**config.mk**
```make
export PLATFORM = ihp-sg13g2
export DESIGN_NAME = sev_seg_scan_driver
export DESIGN_NICKNAME = d
export VERILOG_FILES = /design/src/rtl/sev_seg_scan_driver.sv
export SDC_FILE = /design/constraint.sdc
export NUM_CORES = 1
export LEC_CHECK = 0
export BUFFER_PORTS_ARGS = -buffer_cell sg13g2_buf_1
export CORE_ASPECT_RATIO = 0.8
export CORE_MARGIN = 17
export CORE_UTILIZATION = 59
export CTS_CLUSTER_DIAMETER = 80
export DETAILED_ROUTE_END_ITERATION = 8
export GPL_ROUTABILITY_DRIVEN = 0
export PLACE_DENSITY = 0.93
export SYNTH_ARGS = -nofsm -noshare
export SYNTH_HDL_FRONTEND = slang
export SYNTH_SLANG_ARGS = --single-unit
```
**constraint.sdc**
```tcl
create_clock -name BrdClk -period 1.9 [get_ports BrdClk]
set_input_delay 0.19 -clock BrdClk [delete_from_list [all_inputs] [get_ports BrdClk]]
set_output_delay 0.19 -clock BrdClk [all_outputs]
set_load 0.1 [all_outputs]
```
**src/rtl/sev_seg_scan_driver.sv**
```systemverilog
// Time-multiplexed common-anode seven-segment driver: one digit per scan slot,
// new values swapped in only at frame boundaries so a frame is never torn.
module sev_seg_scan_driver #(
    parameter int NUM_DIGITS    = 8,
    parameter int SCAN_DIV      = 100000,
    parameter int BLANK_LEADING = 1
) (
    input  logic                      BrdClk,
    input  logic                      aReset_n,
    input  logic [4*NUM_DIGITS-1:0]   bValue,
    input  logic [NUM_DIGITS-1:0]     bDpMask,
    input  logic                      bLoad,
    input  logic                      bEnable,
    output logic [7:0]                bDigitSel,
    output logic [7:0]                bSegmentOutput,
    output logic                      bFrameDone
);

    localparam int              PRE_W    = (SCAN_DIV > 2) ? $clog2(SCAN_DIV) : 1;
    localparam logic [PRE_W-1:0] PRE_TC  = PRE_W'(SCAN_DIV - 1);
    localparam logic [2:0]      LAST_IDX = 3'(NUM_DIGITS - 1);

    logic [PRE_W-1:0]          prescaler;
    logic [2:0]                digitIdx;
    logic [4*NUM_DIGITS-1:0]   shadowValue;
    logic [NUM_DIGITS-1:0]     shadowDp;
    logic                      pending;
    logic [4*NUM_DIGITS-1:0]   dispValue;
    logic [NUM_DIGITS-1:0]     dispDp;

    logic                      atTc;
    logic                      atBoundary;
    logic [3:0]                curNibble;
    logic                      curDp;
    logic                      curBlank;
    logic                      upperZero;
    logic [7:0]                segNext;
    logic [7:0]                selNext;

    assign atTc       = bEnable && (prescaler == PRE_TC);
    assign atBoundary = atTc && (digitIdx == LAST_IDX);

    function automatic logic [7:0] hexToSeg(input logic [3:0] nib);
        logic [7:0] code;
        case (nib)
            4'h0: code = 8'h03;
            4'h1: code = 8'h9F;
            4'h2: code = 8'h25;
            4'h3: code = 8'h0D;
            4'h4: code = 8'h99;
            4'h5: code = 8'h49;
            4'h6: code = 8'h41;
            4'h7: code = 8'h1F;
            4'h8: code = 8'h01;
            4'h9: code = 8'h09;
            4'hA: code = 8'h11;
            4'hB: code = 8'hC1;
            4'hC: code = 8'h63;
            4'hD: code = 8'h85;
            4'hE: code = 8'h61;
            default: code = 8'h71;
        endcase
        return code;
    endfunction

    // Scan timing: the scan is parked on digit 0 whenever the display is disabled.
    always_ff @(posedge BrdClk) begin
        if (!aReset_n) begin
            prescaler <= '0;
            digitIdx  <= '0;
        end else if (!bEnable) begin
            prescaler <= '0;
            digitIdx  <= '0;
        end else if (atTc) begin
            prescaler <= '0;
            digitIdx  <= atBoundary ? 3'd0 : digitIdx + 3'd1;
        end else begin
            prescaler <= prescaler + PRE_W'(1);
        end
    end

    // A load coinciding with the wrap bypasses the shadow and lands directly.
    always_ff @(posedge BrdClk) begin
        if (!aReset_n) begin
            shadowValue <= '0;
            shadowDp    <= '0;
            pending     <= 1'b0;
            dispValue   <= '0;
            dispDp      <= '0;
        end else if (bLoad && atBoundary) begin
            dispValue <= bValue;
            dispDp    <= bDpMask;
            pending   <= 1'b0;
        end else if (bLoad) begin
            shadowValue <= bValue;
            shadowDp    <= bDpMask;
            pending     <= 1'b1;
        end else if (atBoundary && pending) begin
            dispValue <= shadowValue;
            dispDp    <= shadowDp;
            pending   <= 1'b0;
        end
    end

    always_comb begin
        curNibble = 4'h0;
        curDp     = 1'b0;
        curBlank  = 1'b0;
        upperZero = 1'b1;
        for (int i = NUM_DIGITS - 1; i >= 0; i--) begin
            upperZero = upperZero && (dispValue[4*i +: 4] == 4'h0);
            if (digitIdx == 3'(i)) begin
                curNibble = dispValue[4*i +: 4];
                curDp     = dispDp[i];
                curBlank  = (BLANK_LEADING != 0) && (i != 0) && upperZero;
            end
        end
    end

    always_comb begin
        segNext    = curBlank ? 8'hFF : hexToSeg(curNibble);
        segNext[0] = ~curDp;
        selNext    = ~(8'h01 << digitIdx);
    end

    always_ff @(posedge BrdClk) begin
        if (!aReset_n || !bEnable) begin
            bDigitSel      <= 8'hFF;
            bSegmentOutput <= 8'hFF;
            bFrameDone     <= 1'b0;
        end else begin
            bDigitSel      <= selNext;
            bSegmentOutput <= segNext;
            bFrameDone     <= atBoundary;
        end
    end

endmodule

```
==> results of run 1 <==
synth_stat cells, types with 8 or more instances:
cell type / count / area (µm²)
dfrbpq_1: 118 / 5780
nand2_1: 57 / 414
nand2b_1: 55 / 499
nand3_1: 55 / 499
a21oi_1: 54 / 490
o21ai_1: 54 / 490
a221oi_1: 43 / 624
inv_1: 43 / 234
buf_1: 36 / 261
nor2_1: 31 / 225
xor2_1: 13 / 189
and2_1: 11 / 99.8
buf_2: 9 / 81.6
buf_8: 9 / 212
a22oi_1: 8 / 86.8
nor3_1: 8 / 72.6
xnor2_1: 8 / 116
power groups by stage:
stage | registers, mW | logic, mW | clock network, mW
floorplan | 3.45 | 0.157 | 0
detailed placement | 3.43 | 0.249 | 0
global placement | 3.43 | 0.245 | 0
global route | 3.41 | 0.312 | 3.71
finish | 3.41 | 0.285 | 3.55
CTS | 3.41 | 0.268 | 3.54
worst min-delay path, delay by kind of cell:
kind | cells | cell delay (ns)
AND/OR/NAND/NOR | 1 | 0.04
AO/OA/AOI/OAI | 1 | 0.05
buffers and inverters | 1 | 0.06
cells by family after synthesis:
kind of cell    synth area share (%)
xor+xnor                        2.73
flops                           51.8
simple gates                    20.0
mux                             1.82
other cells                   0.0650
compound gates                  15.7
buf+inv                         7.85
metal layers:
metal,vias up,wire length (µm),global-route usage (%)
Metal1,2818,-,-
Metal2,2783,12400,32.1
Metal3,451,10300,16.7
Metal4,15,3080,2.59
Metal5,-,98,0
flip-flops by register name (all words and copies together), names as in the netlist:
| register | count |
|---|---|
| dispDp | 8 |
| bSegmentOutput | 8 |
| prescaler | 17 |
| pending | 1 |
| dispValue | 32 |
| digitIdx | 3 |
| bDigitSel | 8 |
| shadowValue | 32 |
| bFrameDone | 1 |
| shadowDp | 8 |
cell type report:
cell class	count	share of cell area, %
sequential	118	41.2
multi-input combinational	448	32.1
clock buffer	49	10.7
timing repair buffer	141	7.82
tie	118	6.11
inverter	43	1.67
clock inverter	10	0.388
repair_timing:
item	CTS	global route
setup buffers	0	4
hold endpoints to repair	5	0
endpoints found under the setup margin	0	18
hold buffers	5	0
worst paths after layout:
path	start	end	slack, ns	cells past startpoint
min reg2reg	shadowValue[18]$_SDFFE_PN0P_	shadowValue[18]$_SDFFE_PN0P_	0.30	2
max	prescaler[9]$_SDFF_PP0_	dispValue[30]$_SDFFE_PN0P_	0.12	9
min	bValue[14]	shadowValue[14]$_SDFFE_PN0P_	0.02	3
max reg2reg	prescaler[9]$_SDFF_PP0_	dispValue[30]$_SDFFE_PN0P_	0.12	9
layout by cell type, fill, tap and decap left out, types with 43 or more instances in the layout:
master / count
buf_1: 129
dfrbpq_1: 118
a21oi_1: 54
nand2b_1: 55
tiehi: 118
nand3_1: 55
a221oi_1: 43
nand2_1: 57
o21ai_1: 54
inv_1: 53
metrics by stage:
step	area (µm²)	setup WS [ns]	setup TNS [ns]	utilization [%]	hold slack (ns)
6_report	14000	0.120	0	75.7	0.0184
5_1_grt	14000	-0.00102	-0.00102	75.7	0.00921
4_1_cts	14000	0.0756	0	75.5	0.00212
3_5_place_dp	12300	0.186	0	66.7	0.290
3_3_place_gp	12300	0.260	0	66.7	0.287
2_1_floorplan	12000	0.573	0	-	0.276
==> qor.yml, run 1 <==
outcome:
  status: "finished, violations left"
  violations: "max-fanout violations"
sta:
  finalMaxSlewViolations: 0
  period_needed_ns: 1.78
  finalHoldViolCount: 0
  drv_fanout: 1
  rsz0062_at_grt: "true"
  fin_skew_ns: 0.0105
  clock.fmax_mhz: 562
  relSlewSlack_pct: 83.0
  setup_violations: 0
  worst_pin_slew_ns: 0.427
  min_period_over_period_pct: 93.7
worst_setup_path:
  crit_top_cell: "buf_1"
  crit_type: "reg -> reg"
  worst-path-max-fanout: 8
  crit_path_end_kind: "register"
  critPathRequiredTime_ns: 2.12
  worst-path-buf-inv: 5
  crit_arrival_ns: 2.00
  crit_path_start_kind: "register"
  worst_path_largest_cell_delay_ns: 0.21
  critPathTopFamily: "buffers and inverters"
  crit_path_top_delay_cell: "nand4_1"
  path_cells: "and2_2, nand4_1, nor4_2, buf_2, buf_1, buf_1, buf_1, buf_1, a221oi_1"
yosys:
  synth_flop_cell: "dfrbpq_1"
  synth_seq_cells: 118
  ys_seq_area_share_pct: 51.8
  yosysWarnings: 1
  syn_area_per_cell_um2: 16.7
  syn_inst: 670
  synth.cell_area_um2: 11200
  synth_cell_type_count: 36
pwr:
  p_leak_nw: 392
  p_sw_share_pct: 17.4
  seqPwrFrac_pct: 47.0
  cellPowerDensity_nw_per_um2: 517
  p_sw_mw: 1.26
  p_clk_share_pct: 49.0
  power.total_mw: 7.25
  vdd_ir_drop_max_v: 0.0207
  combPwrFrac_pct: 3.9
  cell_internal_pwr_mw: 5.98
route:
  ant_nets: 0
  drtIter0Drc: 553
  wl_per_cell_um: 28.0
  drtPass1Iterations: 5
  vias: 6067
  drc: 0
  wl_mm: 25.9
  avgViaCountPerCell: 6.54
die:
  die_area_um2: 29500
  ios: 61
  die_x_um: 188
  floorplan.initialDensity_pct: 60.2
  die_h_um: 157
  rows: 32
  tapCellCount: 0
  core-area_um2: 18500
clock_tree:
  root_buffer: "buf_8"
  cts.sinks: 118
  clk_latency_ns: 0.37
  cts.clk_slew.worst_paths_ns: 0.02
  clock_path_buffers: 3
  cts_tree: "done"
  cts_made_buffers: 49
  cts-resized-gates: 0
  htree_levels: 5
placement:
  dp.cells: 859
  io_buffers: 60
  dp_hpwl_mm: 15.0
global_routing:
  grt_pass1_wl_mm: 40.9
  antenna_found_initial: 0
  grtUsageTotal_pct: 12.2
  grt_max_degree: 17
  grt_overflow: 0
  grt_pass1_vias: 6019
hold_path:
  min-delay-path-class: "in -> reg"
final_layout:
  layout.nets: 963
  finalNonFillerCells: 927
  multi_input_area_um2: 4490
  regArea_um2: 5780
  diodes: 0
  fillerInstances: 706
  drive_gt1_share_pct: 6.58
  area_delta_synth_final_pct: 25.6
job:
  cap_violations: 0
(Power assumes the default switching activity.)
==> inputs of run 2 (changes only) <==
ABC_AREA = 1   (was unset)
CORE_UTILIZATION = 58   (was 59)
PLACE_DENSITY = 0.89   (was 0.93)
==> qor.yml, run 2 <==
sta:
  finalMaxSlewViolations: 0
  clock.fmax_mhz: 574
  drv_fanout: 1
  period_needed_ns: 1.74
  fin_tns_setup_ns: 0
  rsz0062_at_grt: "false"
  worst_pin_slew_ns: 0.423
  finalHoldViolCount: 0
  fin_skew_ns: 0.00941
  setup_violations: 0
  hold_ws_ns: 0.0430
  relSlewSlack_pct: 83.1
  min_period_over_period_pct: 91.6
route:
  drtIter0Drc: 515
  drc: 0
  wl_per_cell_um: 22.9
  avgViaCountPerCell: 5.95
  drtPass1Iterations: 4
  wl_mm: 21.7
  ant_nets: 0
  vias: 5639
worst_setup_path:
  crit_arrival_ns: 1.97
  worst-path-max-fanout: 6
  crit_path_end_kind: "register"
  crit_type: "reg -> reg"
  critPathRequiredTime_ns: 2.13
  crit_path_start_kind: "register"
final_layout:
  fillerInstances: 693
  drive_gt1_share_pct: 7.92
  final_cell_mix: "o21ai_1, buf_1, dfrbpq_1, tiehi, inv_1"
  largestRegisters: "dispValue (32), shadowValue (32), prescaler (17)"
  finalNonFillerCells: 947
  diodes: 0
  final_core_util_pct: 77.8
  area_delta_synth_final_pct: 31.4
  layout.nets: 983
  final_common_cell: "o21ai_1"
yosys:
  syn_inst: 672
  yosysWarnings: 1
  ys_top_cells_by_count: "o21ai_1, dfrbpq_1, a21oi_1"
  yosysTopAreaCell: "dfrbpq_1"
  syn_area_per_cell_um2: 15.4
  synth_cell_type_count: 23
  synth_seq_cells: 118
  synth.most_common_cell: "o21ai_1"
  synth_flop_cell: "dfrbpq_1"
  synth.cell_area_um2: 10300
  ys_top_cells_by_area: "dfrbpq_1, o21ai_1, a21oi_1"
  ys_seq_area_share_pct: 56.0
  yosys.area.top_type_share_pct: 56.0
die:
  die_area_um2: 28100
  die_h_um: 153
  die_x_um: 183
  rows: 31
  core-area_um2: 17400
  floorplan.initialDensity_pct: 59.2
  ios: 61
  tapCellCount: 0
global_routing:
  grtUsageTotal_pct: 10.6
  grt_pass1_vias: 5321
  grt_max_degree: 17
  grt_overflow: 0
  grt_pass1_wl_mm: 34.5
  antenna_found_initial: 0
placement:
  dp.cells: 881
  dp_hpwl_mm: 15.6
  io_buffers: 60
outcome:
  violations: "max-fanout violations"
  status: "finished, violations left"
pwr:
  p_sw_mw: 1.19
  vdd_ir_drop_max_v: 0.00658
  p_clk_share_pct: 48.8
  cellPowerDensity_nw_per_um2: 528
  seqPwrFrac_pct: 47.6
  combPwrFrac_pct: 3.5
  cell_internal_pwr_mw: 5.97
  p_leak_nw: 345
  p_sw_share_pct: 16.6
hold_path:
  min-delay-path-class: "in -> reg"
clock_tree:
  cts_made_buffers: 49
  htree_levels: 5
  ctsHoldBuffers: 0
  clk_latency_ns: 0.37
  cts_tree: "done"
  cts.clk_slew.worst_paths_ns: 0.02
  cts.sinks: 118
  clock_path_buffers: 3
  root_buffer: "buf_8"
job:
  cap_violations: 0
-- run 2: area by class of cell --
cell class | count | area, µm² | area share [%]
Timing Repair Buffer | 140 | 1120 | 8.28
Clock buffer | 49 | 1500 | 11.1
Tie cell | 118 | 856 | 6.31
Multi-Input combinational cell | 433 | 3820 | 28.2
Clock inverter | 10 | 54.4 | 0.401
Sequential cell | 118 | 5780 | 42.6
Inverter | 79 | 430 | 3.17
-- run 2: timing repair --
item                       CTS  global route
setup endpoints to repair    0            61
setup buffers                0             7
gates resized for setup      0             6
-- run 2: layer usage --
layer | routed length (µm) | track usage [%] | up-vias
Metal1 | - | - | 2799
Metal2 | 11500 | 29.4 | 2548
Metal3 | 8630 | 14.7 | 290
Metal4 | 1510 | 0.128 | 2
Metal5 | 3 | 0 | -
-- run 2: path summary, 6_finish.rpt --
path,from,to,slack (ns),cells after the start
setup reg to reg,digitIdx[0]$_SDFFE_PN0P_,bSegmentOutput[6]$_SDFF_PP1_,0.16,12
setup / recovery,digitIdx[0]$_SDFFE_PN0P_,bSegmentOutput[6]$_SDFF_PP1_,0.16,12
hold reg to reg,prescaler[0]$_SDFF_PP0_,prescaler[0]$_SDFF_PP0_,0.28,1
hold / removal,bValue[23],shadowValue[23]$_SDFFE_PN0P_,0.04,3
-- run 2: metrics by stage --
stage | cell area [µm²] | total power, mW | setup WS, ns
finish | 13600 | 7.16 | 0.159
CTS | 13500 | 7.17 | 0.0340
global placement | 11900 | 3.66 | 0.152
floorplan | 11200 | 3.59 | 0.484
detailed placement | 11900 | 3.68 | 0.0803
global route | 13600 | 7.37 | 0.000219
-- run 2: power groups by stage --
stage	Clock, mW	Combinational, mW	Sequential (mW)
5_1_grt	3.67	0.282	3.41
2_1_floorplan	0	0.132	3.46
3_5_place_dp	0	0.241	3.44
4_1_cts	3.51	0.244	3.41
3_3_place_gp	0	0.229	3.43
6_report	3.50	0.252	3.41
-- run 2: worst max-delay path, stage by stage, from the launching register on --
cell and delay (ns):
dfrbpq_1 0.21, buf_1 0.17, nor2_1 0.08, nand2_1 0.07, inv_1 0.13, a22oi_1 0.10
nand2_1 0.07, nand2b_1 0.20, nor2_1 0.21, nor2_1 0.11, a21oi_1 0.08, and2_1 0.10
nand3_1 0.07
-- run 2: logic make-up (layout without fill, tap and decap cells) --
kind of cell	count (synthesis)	in the layout	synth area share, %
AO/OA/AOI/OAI	232	232	20.7
AND/OR/NAND/NOR	201	201	16.1
buffers and inverters	120	278	7.11
flip-flops	118	118	56.0
other	1	118	0.0703
==> inputs of run 3 (changes only) <==
ABC_AREA = unset   (was 1)
CORE_UTILIZATION = 59   (was 58)
PLACE_DENSITY = 0.9   (was 0.89)
==> qor.yml, run 3 (synthesis results as in run 1) <==
sta:
  worst_pin_slew_ns: 0.426
  drv_fanout: 1
  relSlewSlack_pct: 83.0
  fin_tns_setup_ns: 0
  finalMaxSlewViolations: 0
  clock.fmax_mhz: 559
  min_period_over_period_pct: 94.1
  period_needed_ns: 1.79
  setup_violations: 0
  finalHoldViolCount: 0
  fin_skew_ns: 0.00629
  rsz0062_at_grt: "false"
  hold_ws_ns: 0.0184
pwr:
  p_leak_nw: 389
  cellPowerDensity_nw_per_um2: 513
  vdd_ir_drop_max_v: 0.00547
worst_setup_path:
  critPathTopFamily: "simple AND/OR/NAND/NOR gates"
  worst-path-buf-inv: 3
  worst_path_largest_cell_delay_ns: 0.33
  crit_top_cell: "buf_1"
  path_cells: "and2_1, nand2_1, nor4_2, buf_1, buf_1, buf_1, a221oi_1"
  crit_path_end_kind: "register"
  crit_path_top_delay_cell: "nor4_2"
  worst-path-max-fanout: 8
  rrSetupSlack_ns: 0.11
  critPathRequiredTime_ns: 2.13
  critPathLaunch: "digitIdx[0]$_SDFFE_PN0P_"
  crit_type: "reg -> reg"
  crit_path_start_kind: "register"
  crit_arrival_ns: 2.02
  rr_startpoint: "digitIdx[0]$_SDFFE_PN0P_"
hold_path:
  hp-start: "bValue[22]"
  min-delay-path-class: "in -> reg"
final_layout:
  diodes: 0
  drive_gt1_share_pct: 6.57
  final_common_cell: "buf_1"
  final_cell_mix: "buf_1, dfrbpq_1, tiehi"
  area_delta_synth_final_pct: 26.0
  largestRegisters: "dispValue (32), shadowValue (32), prescaler (17)"
  finalNonFillerCells: 928
  layout.nets: 964
global_routing:
  use_metal3_pct: 16.1
  grt_overflow: 0
  grt_pass1_wl_mm: 37.2
  use_metal2_pct: 29.0
  grtUsageTotal_pct: 10.9
  grt_use_metal4_pct: 0.615
  antenna_found_initial: 0
  grt_pass1_vias: 5709
  grt_max_degree: 17
  grt.busiest_layer: "Metal2"
route:
  drtIter0Drc: 597
  avgViaCountPerCell: 6.16
  ant_nets: 0
  wl_per_cell_um: 25.1
  vias: 5718
  wl_mm: 23.3
  drc: 0
  drtPass1Iterations: 4
clock_tree:
  cts.sinks: 118
  cts_tree: "done"
  clock_path_buffers: 3
  clk_latency_ns: 0.37
  root_buffer: "buf_8"
  htree_levels: 5
  cts-resized-gates: 0
  cts.clk_slew.worst_paths_ns: 0.02
  cts_made_buffers: 49
outcome:
  violations: "max-fanout violations"
  status: "finished, violations left"
placement:
  io_buffers: 60
  dp.cells: 861
  dp_hpwl_mm: 16.5
die:
  floorplan.initialDensity_pct: 60.2
  core-area_um2: 18500
  rows: 32
  die_x_um: 188
  die_h_um: 157
  die_area_um2: 29500
  ios: 61
  tapCellCount: 0
job:
  cap_violations: 0
run 3: cell type report:
type | instances | area [µm²]
clock buffers | 49 | 1500
clock inverters | 10 | 54.4
fillers | 724 | 4470
inverters | 43 | 234
multi-input cells | 448 | 4490
flip-flops and latches | 118 | 5780
tie cells | 118 | 856
repair buffers | 142 | 1130
run 3: worst register-to-register path, stage delays in order (launching register included):
cell and delay (ns):
dfrbpq_1 0.24, and2_1 0.17, nand2_1 0.14, nor4_2 0.33, buf_1 0.24, buf_1 0.19, buf_1 0.21, a221oi_1 0.12
run 3: what timing repair did:
item / 4_1_cts / 5_1_grt
hold buffers: 2 / 4
hold endpoints to repair: 2 / 4
setup buffers: 0 / 2
endpoints found under the setup margin: 0 / 27
run 3: stage by stage:
stage,power (mW),utilization [%],cell area [µm²],setup slack [ns]
2_1_floorplan,3.61,-,12000,0.573
4_1_cts,7.20,75.4,14000,0.0546
3_5_place_dp,3.69,66.8,12400,0.203
6_report,7.21,75.9,14100,0.112
3_3_place_gp,3.68,66.8,12400,0.302
5_1_grt,7.41,75.9,14100,0.00740
run 3: report_power, final:
part,switching [mW],internal (mW)
Combinational,0.188,0.0909
Sequential,0.0179,3.39
Clock,1.01,2.51
Total,1.22,5.99
run 3: path summary, 6_finish.rpt:
check	cells after the start	end
max	7	dispValue[22]$_SDFFE_PN0P_
min reg2reg	2	shadowValue[31]$_SDFFE_PN0P_
min	3	shadowValue[22]$_SDFFE_PN0P_
max reg2reg	7	dispValue[22]$_SDFFE_PN0P_
run 3: metal layers:
layer,up-vias,routed length (µm)
Metal5,-,38
Metal4,10,1540
Metal3,269,9920
Metal2,2620,11800
Metal1,2819,-
